--- src/rtl/affine_seq.sv ---
// Sequencer for the DDR affine ALU: issues one lane per clock phase, captures
// the lane results into accumulators and returns the result pair on a stream.
module affine_seq #(
  parameter int N = 8
) (
  input  logic         clock,
  input  logic         reset,
  input  logic         in_valid,
  output logic         in_ready,
  input  logic [N-1:0] in_a,
  input  logic [N-1:0] in_b,
  input  logic [N-1:0] in_c,
  input  logic [N-1:0] in_d,
  input  logic [1:0]   in_mode,
  input  logic         in_last,
  output logic         out_valid,
  input  logic         out_ready,
  output logic [N-1:0] out_r1,
  output logic [N-1:0] out_r2,
  output logic [N-1:0] alu_a,
  output logic [N-1:0] alu_b,
  output logic [N-1:0] alu_c,
  output logic [N-1:0] alu_d,
  output logic [N-1:0] alu_acc1,
  output logic [N-1:0] alu_acc2,
  output logic [1:0]   alu_mul_a_sel,
  output logic [1:0]   alu_add_b_sel,
  output logic         alu_clock_pol,
  input  logic [N-1:0] alu_r
);

  typedef enum logic [1:0] {
    S_IDLE = 2'd0,
    S_PH1  = 2'd1,
    S_PH2  = 2'd2,
    S_OUT  = 2'd3
  } state_t;

  localparam logic [1:0] MODE_MUL = 2'b00;
  localparam logic [1:0] MODE_ADD = 2'b01;
  localparam logic [1:0] MODE_MAC = 2'b10;

  state_t      state_q, state_d;
  logic [N-1:0] a_q, a_d, b_q, b_d, c_q, c_d, d_q, d_d;
  logic [N-1:0] acc1_q, acc1_d, acc2_q, acc2_d;
  logic [N-1:0] r1_q, r1_d, r2_q, r2_d;
  logic [1:0]   mode_q, mode_d;
  logic         last_q, last_d;
  logic         open_q, open_d;
  logic         pol_q, pol_d;

  always_ff @(posedge clock) begin
    if (reset) begin
      state_q <= S_IDLE;
      a_q     <= '0;
      b_q     <= '0;
      c_q     <= '0;
      d_q     <= '0;
      acc1_q  <= '0;
      acc2_q  <= '0;
      r1_q    <= '0;
      r2_q    <= '0;
      mode_q  <= MODE_MUL;
      last_q  <= 1'b0;
      open_q  <= 1'b0;
      pol_q   <= 1'b0;
    end else begin
      state_q <= state_d;
      a_q     <= a_d;
      b_q     <= b_d;
      c_q     <= c_d;
      d_q     <= d_d;
      acc1_q  <= acc1_d;
      acc2_q  <= acc2_d;
      r1_q    <= r1_d;
      r2_q    <= r2_d;
      mode_q  <= mode_d;
      last_q  <= last_d;
      open_q  <= open_d;
      pol_q   <= pol_d;
    end
  end

  always_comb begin
    state_d = state_q;
    a_d     = a_q;
    b_d     = b_q;
    c_d     = c_q;
    d_d     = d_q;
    acc1_d  = acc1_q;
    acc2_d  = acc2_q;
    r1_d    = r1_q;
    r2_d    = r2_q;
    mode_d  = mode_q;
    last_d  = last_q;
    open_d  = open_q;

    case (state_q)
      S_IDLE: begin
        if (in_valid) begin
          a_d    = in_a;
          b_d    = in_b;
          c_d    = in_c;
          d_d    = in_d;
          last_d = in_last;
          // An open MAC group keeps its mode; the reserved code behaves as ADD.
          if (!open_q) begin
            mode_d = (in_mode == 2'b11) ? MODE_ADD : in_mode;
          end
          state_d = S_PH1;
        end
      end
      S_PH1: begin
        acc1_d  = alu_r;
        state_d = S_PH2;
      end
      S_PH2: begin
        acc2_d = alu_r;
        if (mode_q == MODE_MAC && !last_q) begin
          open_d  = 1'b1;
          state_d = S_IDLE;
        end else begin
          r1_d    = acc1_q;
          r2_d    = alu_r;
          state_d = S_OUT;
        end
      end
      S_OUT: begin
        if (out_ready) begin
          acc1_d  = '0;
          acc2_d  = '0;
          open_d  = 1'b0;
          state_d = S_IDLE;
        end
      end
      default: state_d = S_IDLE;
    endcase

    pol_d = (state_d == S_PH1);
  end

  always_comb begin
    case (mode_q)
      MODE_MAC: alu_add_b_sel = 2'b00;
      MODE_ADD: alu_add_b_sel = 2'b10;
      default:  alu_add_b_sel = 2'b01;
    endcase
  end

  assign in_ready      = (state_q == S_IDLE);
  assign out_valid     = (state_q == S_OUT);
  assign out_r1        = r1_q;
  assign out_r2        = r2_q;
  assign alu_a         = a_q;
  assign alu_b         = b_q;
  assign alu_c         = c_q;
  assign alu_d         = d_q;
  assign alu_acc1      = acc1_q;
  assign alu_acc2      = acc2_q;
  assign alu_mul_a_sel = 2'b00;
  assign alu_clock_pol = pol_q;

endmodule

--- config.mk ---
export PLATFORM = ihp-sg13g2
export DESIGN_NAME = affine_seq
export DESIGN_NICKNAME = d
export VERILOG_FILES = /design/src/rtl/affine_seq.sv
export SDC_FILE = /design/constraint.sdc
export NUM_CORES = 1
export LEC_CHECK = 0
export BUFFER_PORTS_ARGS = -buffer_cell sg13g2_buf_2
export CORE_MARGIN = 20
export CORE_UTILIZATION = 55
export CTS_CLUSTER_SIZE = 7
export DETAILED_ROUTE_END_ITERATION = 8
export PLACE_DENSITY_LB_ADDON = 0.3
export SLEW_MARGIN = 20
export SYNTH_ARGS = -nofsm -noshare
export SYNTH_HDL_FRONTEND = slang
export SYNTH_SLANG_ARGS = --single-unit
export TNS_END_PERCENT = 5
--- constraint.sdc ---
create_clock -name clock -period 1.4 [get_ports clock]
set_input_delay 0.28 -clock clock [delete_from_list [all_inputs] [get_ports clock]]
set_output_delay 0.28 -clock clock [all_outputs]
set_load 0.02 [all_outputs]
--- ihp-sg13g2_excerpts/config.mk ---
# Excerpt of ihp-sg13g2/config.mk
# A value set with ?= is a default, which the design's own settings replace.
export DONT_USE_CELLS += \
sg13g2_lgcp_1 \
sg13g2_sighold \
sg13g2_slgcp_1 \
sg13g2_dfrbp_2
export CORE_MARGIN ?= 17.5
export PLACE_DENSITY ?= 0.65
export MIN_ROUTING_LAYER    ?= Metal2
export MAX_ROUTING_LAYER    ?= Metal5
--- ihp-sg13g2_excerpts/tech.lef ---
# Excerpt of ihp-sg13g2/lef/sg13g2_tech.lef
LAYER Metal2
  TYPE ROUTING ;
  DIRECTION VERTICAL ;
  PITCH 0.48 ;
  WIDTH 0.20 ;
END Metal2
LAYER Metal3
  TYPE ROUTING ;
  DIRECTION HORIZONTAL ;
  PITCH 0.42 ;
  WIDTH 0.20 ;
END Metal3
LAYER Metal4
  TYPE ROUTING ;
  DIRECTION VERTICAL ;
  PITCH 0.48 ;
  WIDTH 0.20 ;
END Metal4
LAYER Metal5
  TYPE ROUTING ;
  DIRECTION HORIZONTAL ;
  PITCH 0.42 ;
  WIDTH 0.20 ;
END Metal5
# Excerpt of ihp-sg13g2/lef/sg13g2_stdcell.lef
SITE CoreSite
  CLASS CORE ;
  SIZE 0.48 BY 3.78 ;
END CoreSite
--- ihp-sg13g2_excerpts/setRC.tcl ---
# Excerpt of ihp-sg13g2/setRC.tcl
# Resistance in kohm and capacitance in pF, per um of wire. Final timing uses extracted values instead.
set_layer_rc -layer Metal2 -resistance 2.53519E-03 -capacitance 1.69121E-04
set_layer_rc -layer Metal3 -resistance 1.54329E-03 -capacitance 1.82832E-04
set_layer_rc -layer Metal4 -resistance 6.31424E-04 -capacitance 1.66454E-04
set_layer_rc -layer Metal5 -resistance 6.84051E-04 -capacitance 8.57431E-05
set_wire_rc -signal -resistance 2.07259E-03 -capacitance 1.73072E-04
set_wire_rc -clock -resistance 2.48603E-03 -capacitance 1.44812E-04
--- ihp-sg13g2_excerpts/cells.lib ---
/* An excerpt, not the whole library; the values are those that the flow read. Cells: for some kinds
   of gate, the type with the most total area after synthesis of the first run. It also covers part
   of the worst setup path after synthesis of the first run. Some of that path's arcs have their
   delay table, in full. Of an arc's conditions, only those that set its delay on the path are kept.
   Other cells, attributes and tables are omitted. */
/* ihp-sg13g2/lib/sg13g2_stdcell_typ_1p20V_25C.lib */
library (sg13g2_stdcell_typ_1p20V_25C) {
  delay_model : table_lookup;
  capacitive_load_unit (1,pf);
  leakage_power_unit : "1pW";
  time_unit : "1ns";
  voltage_unit : "1V";
  nom_temperature : 25;
  nom_voltage : 1.2;
  operating_conditions (sg13g2_stdcell_typ_1p20V_25C) {
    process : 1;
    temperature : 25;
    voltage : 1.2;
  }
  lu_table_template (TIMING_DELAY_7x7ds1) {
    variable_1 : input_net_transition;
    variable_2 : total_output_net_capacitance;
  }
  cell (sg13g2_a21oi_1) {
    area : 9.072;
    cell_leakage_power : 114.477;
    pin (Y) {
      direction : "output";
      function : "!((A1*A2)+B1)";
    }
    pin (A1) {
      direction : "input";
      capacitance : 0.00301392;
      rise_capacitance : 0.00298592;
      fall_capacitance : 0.00304192;
    }
    pin (A2) {
      direction : "input";
      capacitance : 0.00304949;
      rise_capacitance : 0.00309582;
      fall_capacitance : 0.00300316;
    }
    pin (B1) {
      direction : "input";
      capacitance : 0.00287829;
      rise_capacitance : 0.0029488;
      fall_capacitance : 0.00280779;
    }
  }
  cell (sg13g2_buf_2) {
    area : 9.072;
    pin (X) {
      direction : "output";
      function : "A";
      timing () {
        related_pin : "A";
        timing_sense : positive_unate;
        timing_type : combinational;
        cell_rise (TIMING_DELAY_7x7ds1) {
          index_1 ("0.0186, 0.0966, 0.174, 0.3294, 0.6408, 1.263, 2.5074");
          index_2 ("0.001, 0.0468, 0.078, 0.1296, 0.216, 0.36, 0.6");
          values ( \
            "0.0560683, 0.126202, 0.169967, 0.241918, 0.362315, 0.562233, 0.895548", \
            "0.0935084, 0.164723, 0.20844, 0.280341, 0.400506, 0.601202, 0.934418", \
            "0.117733, 0.190429, 0.234213, 0.306203, 0.42641, 0.626761, 0.960431", \
            "0.152792, 0.229717, 0.272788, 0.344359, 0.46425, 0.664215, 0.997503", \
            "0.200937, 0.287749, 0.330368, 0.401223, 0.520785, 0.719891, 1.05289", \
            "0.26609, 0.368462, 0.411913, 0.48229, 0.601108, 0.800279, 1.13212", \
            "0.354724, 0.48041, 0.528316, 0.600564, 0.719995, 0.917843, 1.24889" \
          );
        }
      }
    }
    pin (A) {
      direction : "input";
      capacitance : 0.00261926;
      rise_capacitance : 0.002663;
      fall_capacitance : 0.00257552;
    }
  }
  cell (sg13g2_dfrbpq_1) {
    area : 48.9888;
    cell_leakage_power : 510.516;
    pin (Q) {
      direction : "output";
      function : "IQ";
    }
    pin (CLK) {
      direction : "input";
      capacitance : 0.00276968;
      rise_capacitance : 0.00296935;
      fall_capacitance : 0.00253673;
    }
    pin (D) {
      direction : "input";
      capacitance : 0.00141962;
      rise_capacitance : 0.00140953;
      fall_capacitance : 0.00142972;
    }
    pin (RESET_B) {
      direction : "input";
      capacitance : 0.00508666;
      rise_capacitance : 0.00509659;
      fall_capacitance : 0.00507838;
    }
    ff (IQ,IQN) {
      clear : "RESET_B'";
      clocked_on : "CLK";
      next_state : "D";
    }
  }
  cell (sg13g2_mux2_1) {
    area : 18.144;
    pin (X) {
      direction : "output";
      function : "(!S*A0)+(S*A1)";
      timing () {
        related_pin : "S";
        timing_sense : negative_unate;
        timing_type : combinational;
        when : "(A0 * !A1)";
        cell_fall (TIMING_DELAY_7x7ds1) {
          index_1 ("0.0186, 0.0966, 0.174, 0.3294, 0.6408, 1.263, 2.5074");
          index_2 ("0.001, 0.0234, 0.039, 0.0648, 0.108, 0.18, 0.3");
          values ( \
            "0.138607, 0.204684, 0.240811, 0.299048, 0.395457, 0.555442, 0.821987", \
            "0.171992, 0.237997, 0.274246, 0.332492, 0.428918, 0.58914, 0.855724", \
            "0.193266, 0.259153, 0.295551, 0.353757, 0.450214, 0.610351, 0.876965", \
            "0.223782, 0.289763, 0.326061, 0.384371, 0.480781, 0.640974, 0.90745", \
            "0.268417, 0.334422, 0.370815, 0.429111, 0.525507, 0.685743, 0.952196", \
            "0.330238, 0.396961, 0.433315, 0.491585, 0.588106, 0.748273, 1.01484", \
            "0.412935, 0.481315, 0.517845, 0.576458, 0.672935, 0.833431, 1.0999" \
          );
        }
      }
    }
    pin (A0) {
      direction : "input";
      capacitance : 0.00278055;
      rise_capacitance : 0.00282301;
      fall_capacitance : 0.00273808;
    }
    pin (A1) {
      direction : "input";
      capacitance : 0.00288461;
      rise_capacitance : 0.0029269;
      fall_capacitance : 0.00284232;
    }
    pin (S) {
      direction : "input";
      capacitance : 0.00505031;
      rise_capacitance : 0.00509659;
      fall_capacitance : 0.00500403;
    }
  }
  cell (sg13g2_nor2b_1) {
    area : 9.072;
    cell_leakage_power : 130.258;
    pin (Y) {
      direction : "output";
      function : "!(A+!B_N)";
    }
    pin (A) {
      direction : "input";
      capacitance : 0.00292348;
      rise_capacitance : 0.00299738;
      fall_capacitance : 0.00284958;
    }
    pin (B_N) {
      direction : "input";
      capacitance : 0.00226593;
      rise_capacitance : 0.00229613;
      fall_capacitance : 0.00223574;
    }
  }
  cell (sg13g2_o21ai_1) {
    area : 9.072;
    cell_leakage_power : 126.64;
    pin (Y) {
      direction : "output";
      function : "!((A1+A2)*B1)";
    }
    pin (A1) {
      direction : "input";
      capacitance : 0.00337155;
      rise_capacitance : 0.00346418;
      fall_capacitance : 0.00327892;
    }
    pin (A2) {
      direction : "input";
      capacitance : 0.0033406;
      rise_capacitance : 0.00352754;
      fall_capacitance : 0.00315366;
    }
    pin (B1) {
      direction : "input";
      capacitance : 0.00320963;
      rise_capacitance : 0.00329962;
      fall_capacitance : 0.00311964;
    }
  }
}
# --- The excerpt's cells in the synthesized netlist of the first run ---
synth_cells_by_type:
  columns: ["cell", "n", "area_um2"]
  rows:
  - ["dfrbpq_1", 71, 3478.2]
  - ["a21oi_1", 53, 480.8]
  - ["o21ai_1", 49, 444.5]
  - ["nor2b_1", 41, 372.0]
  - ["mux2_1", 18, 326.6]
  - ["buf_2", 4, 36.3]
  - ["other types (18)", 97, 865.4]
  - ["total", 333, 6003.8]

# --- Worst setup path after synthesis of the first run, arc by arc ---
# Ideal clock, no wire load.
synth_launch:
  path_type: "in2reg"
  input_arrival_ns: 0.2800
synth_arcs:
  columns: ["cell", "pins", "edges", "in_slew_ns", "load_cap_pF", "arc_delay_ns"]
  rows:
  - ["buf_2", "A -> X", "rise -> rise", 0.0000, 0.0222, 0.0795]
  - ["inv_1", "A -> Y", "rise -> fall", 0.0557, 0.0228, 0.0923]
  - ["nor3_1", "B -> Y", "fall -> rise", 0.0801, 0.0102, 0.1739]
  - ["mux2_1", "S -> X", "rise -> fall", 0.1677, 0.0014, 0.1928]
synth_capture:
  arrival_ns: 0.8186
  required_ns: 1.2782
  path_slack_ns: 0.4597

==> out/results.md, run 1 <==
| Quantity | This run |
|:---|:---|
| Cell at the root of the clock tree | buf_4 |
| Worst-case hold slack | 0.1242 ns |
| Cell types with the largest area share after synthesis | dfrbpq_1, a21oi_1, o21ai_1 |
| Filler cells | 443 |
| Total Die Area | 20870 um2 |
| Initial antenna violation count | 0 |
| Number of tapcells | 0 |
| Hold Startpoint | in_b[1] |
| Maximum number of pins on one net before global-route repair | 17 |
| Final HPWL DP | 10720 um |
| Number of synthesized register bits | 71 |
| Buffers and inverters on the worst path | 2 |
| Netlist cell types | 24 |
| Wire length per cell after detailed routing | 24.07 um |
| Start point of the critical path | state_q[1] |
| Post-Route WL | 13360 um |
| Post-Route Setup TNS | 0 ns |
| Yosys synthesis warning count | 1 |
| Critical path endpoint category | primary output |
| Max-fanout violation count | 1 |
| Mapped Avg Cell Area | 18.03 um2 |
| Worst-path cell chain | buf_1 > and2_1 > buf_2 |
| Largest area contributor in the synthesized netlist | dfrbpq_1 |
| Final total power | 5.001 mW |
| CP max stage cell | dfrbpq_1 |
| Metal4 capacity usage during global routing | 0 |
| CTS tree | built |
| CTS H-Tree Depth | 4 |
| Syn Inst Count | 333 |
| Sequential element share of the synthesized area | 0.5793 |
| Cell Pwr Density | 622.7 nW/um2 |
| Wire length of the first global-routing pass | 20660 um |
| Worst Setup Start Kind | register |
| Timing-limited maximum frequency | 835.0 MHz |
| Initial DRC count | 149 |
| GRT busiest layer | Metal2 |
| Final design instance area without fill | 8031 um2 |
| Number of buffers inserted by port buffering | 115 |
| Worst path max stage delay | 0.18 ns |
| Worst setup slack for register-to-register paths | 0.28 ns |
| Number of placement rows | 26 |
| Hold-fix buffer count after cts | 0 |
| Via count of the first global-routing pass | 3106 |
| Vert. Die Dim | 144.5 um |
| Total congestion overflow | 0 |
| Inserted Diodes | 0 |
| Leak Pwr | 185.9 nW |
| Antenna Violating Nets Remaining | 0 |
| Via count normalized by instance count | 5.414 |
| Post-cts gate resize count | 0 |
| GRT Metal2 Usage | 0.2236 |
| Violated checks | fanout limit |
| Fraction of layout instances using a drive strength above 1 | 0.2559 |
| Area of the mapped netlist | 6004 um2 |
| Critical Setup Path Class | register to primary output |
| Clock transition at the register clock pins on the worst setup and hold paths after CTS | 0.03 ns |
| Number of remaining DRC errors | 0 |
| Startpoint of the worst register-to-register path | state_q[0] |
| Area of the core region | 10240 um2 |
| Worst slew slack as a fraction of its limit | 0.8425 |
| Multi-input gate area | 2181 um2 |
| Hold Fails Final Rpt | 0 |
| Top-level I/O count | 118 |
| Sw power | 966.0 uW |
| Clock network fraction of total power | 0.285 |
| Synth-to-Final Area Change | 33.76% |
| Total routing resource utilization after global routing | 0.08825 |
| Sequential Power Share | 0.593 |
| Design internal power | 4.034 mW |
| Minimum period implied by the final worst setup slack | 1.198 ns |
| Max Fanout on Critical Path | 8 |
| Worst-skew pair later-pin latency | 0.33 ns |
| Class of the worst hold path | input pin to register |
| Unrepaired setup endpoints after global routing | false |
| Maximum buffer depth of the clock tree | 2 |
| Setup bufs post-CTS | 0 |
| Pre-antenna DRT Iters | 4 |
| Storage cell area | 3478 um2 |
| Final number of setup-violating endpoints | 0 |
| Non-filler cells in the finished layout | 555 |
| Metal3 track utilization from global routing | 0.1395 |
| Num Clock Sinks | 71 |
| Comb power frac | 0.122 |
| Endpoint arrival time on the critical path | 0.92 ns |
| Switching power share of the total | 0.1932 |
| Data required time of the worst path | 1.12 ns |
| Nets@finish | 595 |
| Placement-stage cell area | 7590 um2 |
| Area fraction of the dominant cell type after synthesis | 0.5793 |
| Clock Skew | 0.004104 ns |
| VDD IR max | 0.007289 V |
| CP top delay family | buffers and inverters |
| Period utilisation layout | 0.8555 |
| Placed insts | 529 |
| Weighted congestion at the end of routability-driven global placement | 0.5675 |
| Final Max Tran Viols | 0 |
| Count of maximum capacitance violations | 0 |
| Total CTS buffers | 17 |
| Die Width | 144.5 um |
| Result of the run | complete, but fails checks |
| Total vias in the final route | 3005 |
| Initial cell density of the core | 0.5865 |
| Measured slew at the worst slew-check pin | 0.3950 ns |
-- layer usage --
metal | vias to the layer above | routed length [um]
Metal2 | 1358 | 7060
Metal3 | 73 | 5932
Metal4 | 6 | 330
Metal1 | 1568 | -
Metal5 | - | 35
-- layout by cell type, fill, tap and decap left out --
master / synthesis / routed
buf_1: 18 / 33
buf_2: 4 / 119
nand2_1: 18 / 18
dfrbpq_1: 71 / 71
buf_8: 2 / 17
nor2_1: 1 / 1
nor2b_1: 41 / 41
and2_1: 1 / 1
a21o_1: 1 / 1
tiehi: 1 / 71
inv_1: 6 / 15
a21oi_1: 53 / 53
a22oi_1: 1 / 1
buf_4: 5 / 2
nor3_1: 4 / 4
or2_1: 1 / 1
mux2_1: 18 / 18
inv_4: 1 / 1
nand3_1: 33 / 33
o21ai_1: 49 / 49
nand2b_2: 1 / 1
a21oi_2: 1 / 1
nor2b_2: 1 / 1
tielo: 1 / 2
-- layout make-up --
cell class	instances	share of cell area
sequential	71	0.4331
tie	73	0.06597
multi-input combinational	224	0.2716
clock inverter	9	0.006100
inverter	7	0.005423
timing repair buffer	154	0.1690
clock buffer	17	0.04880
-- Yosys cell counts, drive strengths merged --
library cell,count
a21oi,54
buf,29
a21o,1
mux2,18
o21ai,49
dfrbpq,71
inv,7
nand3,33
nor3,4
tiehi,1
nand2b,1
nor2,1
nand2,18
and2,1
a22oi,1
or2,1
nor2b,42
tielo,1
-- registers in the layout, summed over array words and instances, names as in the netlist --
name,cells
alu_c,8
mode_q,2
out_r2,8
open_q,1
state_q,2
out_r1,8
alu_a,8
alu_b,8
last_q,1
alu_clock_pol,1
alu_d,8
alu_acc2,8
alu_acc1,8
-- cells by family (layout without fill, tap and decap cells) --
logic type,count (synthesis),count (layout),share of synthesized area
flip-flops,71,71,0.5793
AND/OR/NAND/NOR,101,101,0.1484
buffers and inverters,36,187,0.05500
other,2,73,0.002418
AO/OA/AOI/OAI,105,105,0.1605
multiplexers,18,18,0.05440
-- worst register-to-register path, stage by stage (launching register included) --
cell	delay, ns
dfrbpq_1	0.24
or2_1	0.15
buf_1	0.18
buf_1	0.23
o21ai_1	0.11
a21oi_1	0.09
-- through the flow --
stage                     utilization  setup WS, ns
final                          0.7845        0.2024
after global routing           0.7845        0.1376
after CTS                      0.7845        0.1909
after detailed placement       0.7414        0.2819
after global placement         0.7414        0.3399
after floorplan                     -        0.4597
-- final timing paths --
kind,end,cells after the start
worst max register to register,alu_b[6],5
worst max-delay path,out_valid,3
worst min register to register,alu_b[5],2
worst min-delay path,alu_b[1],3
-- power groups by stage --
stage	combinational [mW]	clock [mW]	sequential (mW)
floorplan	0.337	0	3.04
global placement	0.591	0	2.99
detailed placement	0.607	0	2.99
CTS	0.611	1.44	2.96
global route	0.669	1.52	2.97
finish	0.612	1.43	2.96
(Power assumes the default switching activity.)
==> run 2: changes to the inputs <==
--- a/config.mk
+++ b/config.mk
@@ -8,2 +8,3 @@
 export BUFFER_PORTS_ARGS = -buffer_cell sg13g2_buf_2
+export CORE_ASPECT_RATIO = 1.75
 export CORE_MARGIN = 20
@@ -12,2 +13,3 @@
 export DETAILED_ROUTE_END_ITERATION = 8
+export MAX_ROUTING_LAYER = Metal4
 export PLACE_DENSITY_LB_ADDON = 0.3
--- a/constraint.sdc
+++ b/constraint.sdc
@@ -3,2 +3,2 @@
 set_output_delay 0.28 -clock clock [all_outputs]
-set_load 0.02 [all_outputs]
+set_load 0.005 [all_outputs]
==> out/results.md, run 2 (synthesis results as in run 1) <==
| Quantity | This run | vs previous |
|:---|:---|:---|
| Data required time of the worst path | 1.12 ns | about the same |
| Clock Skew | 0.004646 ns | +0.0005416 ns |
| Measured slew at the worst slew-check pin | 0.3691 ns | -0.02591 ns |
| Initial DRC count | 204 | +37% |
| Initial cell density of the core | 0.5765 | -0.01001 |
| Period utilisation layout | 0.9443 | +0.08887 |
| Post-layout worst setup margin | 0.07795 ns | -0.1244 ns |
| Top-level I/O count | 118 | unchanged |
| Area of the core region | 10410 um2 | +1.7% |
| Most frequent cells in the layout | buf_2, dfrbpq_1, tiehi |  |
| Via count normalized by instance count | 5.259 | -2.9% |
| Final HPWL DP | 11030 um | +2.8% |
| Cell Pwr Density | 613.6 nW/um2 | -1.5% |
| Timing-limited maximum frequency | 756.4 MHz | -9.4% |
| Final Max Tran Viols | 0 | unchanged |
| Pre-antenna DRT Iters | 4 | unchanged |
| Setup bufs post-CTS | 0 | unchanged |
| Total Die Area | 21200 um2 | +1.6% |
| Wire length of the first global-routing pass | 20740 um | +0.42% |
| Result of the run | complete, but fails checks |  |
| Max Fanout on Critical Path | 8 | unchanged |
| Leading cell type in the layout, fill and taps excluded | buf_2 |  |
| Total vias in the final route | 2940 | -2.2% |
| Critical path endpoint category | primary output |  |
| Violated checks | fanout limit |  |
| Via count of the first global-routing pass | 3061 | -1.4% |
| Nets@finish | 599 | +0.67% |
| Total routing resource utilization after global routing | 0.1260 | +0.03770 |
| Filler cells | 435 | -1.8% |
| Length of routed Metal3 wiring | 4950 um | -17% |
| Dpl ws | 0.2187 ns | -0.06324 ns |
| CTS H-Tree Depth | 4 | unchanged |
| Worst-case hold slack | 0.1193 ns | -0.004891 ns |
| Number of placement rows | 35 | +35% |
| Num Clock Sinks | 71 | unchanged |
| Class of the worst hold path | input pin to register |  |
| Worst Setup Start Kind | register |  |
| Total CTS buffers | 17 | unchanged |
| Count of maximum capacitance violations | 0 | unchanged |
| Weighted congestion at the end of routability-driven global placement | 0.6662 | +17% |
| Max-fanout violation count | 1 | unchanged |
| Inserted Diodes | 0 | unchanged |
| Number of buffers inserted by port buffering | 115 | unchanged |
| Unrepaired setup endpoints after global routing | false |  |
| VDD IR max | 0.009231 V | +27% |
| Worst-skew pair later-pin latency | 0.33 ns | about the same |
| Leak Pwr | 203.3 nW | +9.4% |
| Endpoint arrival time on the critical path | 1.04 ns | +0.12 ns |
| Maximum number of pins on one net before global-route repair | 17 | unchanged |
| Number of tapcells | 0 | unchanged |
| Total congestion overflow | 0 | unchanged |
| Final total power | 4.931 mW | -1.4% |
| Final number of setup-violating endpoints | 0 | unchanged |
| Minimum period implied by the final worst setup slack | 1.322 ns | +0.1244 ns |
| Initial antenna violation count | 0 | unchanged |
| Cell at the root of the clock tree | buf_4 |  |
| Vert. Die Dim | 178.2 um | +23% |
| Fraction of layout instances using a drive strength above 1 | 0.2504 | -0.005409 |
| Clock transition at the register clock pins on the worst setup and hold paths after CTS | 0.03 ns | about the same |
| Maximum buffer depth of the clock tree | 2 | unchanged |
| Hold Fails Final Rpt | 0 | unchanged |
| Number of remaining DRC errors | 0 | unchanged |
| Die Width | 119.0 um | -18% |
| CTS tree | built |  |
| Antenna Violating Nets Remaining | 0 | unchanged |
| Synth-to-Final Area Change | 33.85% | about the same |
| Critical Setup Path Class | register to primary output |  |
| Wire length per cell after detailed routing | 23.95 um | -0.49% |
| Post-Route WL | 13390 um | +0.23% |
| Worst slew slack as a fraction of its limit | 0.8528 | +0.01033 |
| Length of routed Metal4 wiring | 372 um | +13% |
| Metal2 routed wirelength after detailed routing | 8066 um | +14% |
| Post-Route Setup TNS | 0 ns | unchanged |
-- run 2: cell types whose count changed in the layout (fill, tap and decap cells not counted), sizes merged --
cell / change
buf: +4
-- run 2: final cells by class --
cell class              instances  area, um2  share of cell area
flip-flops and latches         71       3478              0.4328
multi-input cells             224       2183              0.2716
repair buffers                158       1361              0.1693
tie cells                      73      529.8             0.06593
clock buffers                  17      391.9             0.04877
clock inverters                 9      48.99            0.006096
inverters                       7      43.55            0.005419
-- run 2: worst paths after layout --
| check | startpoint | to | slack, ns | cells past startpoint |
|---|---|---|---|---|
| worst max register to register | state_q[0] | alu_b[2] | 0.24 | 5 |
| worst min-delay path | in_d[0] | alu_d[0] | 0.12 | 3 |
| worst max-delay path | state_q[0] | in_ready | 0.08 | 4 |
| worst min register to register | alu_a[5] | alu_a[5] | 0.31 | 2 |
-- run 2: critical path: stages, from the launching register on --
cell and delay [ns]:
dfrbpq_1 0.22, or2_2 0.21, inv_4 0.07, buf_2 0.12, buf_2 0.09
-- run 2: stage by stage --
| step | instances | util | instance area, um2 |
|---|---|---|---|
| 6_report | 559 | 0.7716 | 8036 |
| 4_1_cts | 559 | 0.7714 | 8034 |
| 3_5_place_dp | 533 | 0.7289 | 7591 |
| 2_1_floorplan | 404 | - | 6519 |
| 3_3_place_gp | 533 | 0.7289 | 7591 |
| 5_1_grt | 559 | 0.7716 | 8036 |
-- run 2: metal layers --
metal / track usage / vias up / part of all wire
Metal3: 0.1139 / 83 / 0.37
Metal1: - / 1576 / -
Metal5: - / - / 0
Metal2: 0.2677 / 1281 / 0.60
Metal4: 0.0004556 / 0 / 0.028
-- run 2: where the power goes --
group | switching [mW] | internal, mW | total [mW]
combinational | 0.304 | 0.240 | 0.544
sequential | 0.0485 | 2.91 | 2.96
clock | 0.546 | 0.879 | 1.42
-- run 2: what timing repair did --
action                                  CTS  global route
hold endpoints to repair                  0             0
hold buffers                              0             0
endpoints found under the setup margin    1             1
gates resized for setup                   1             1
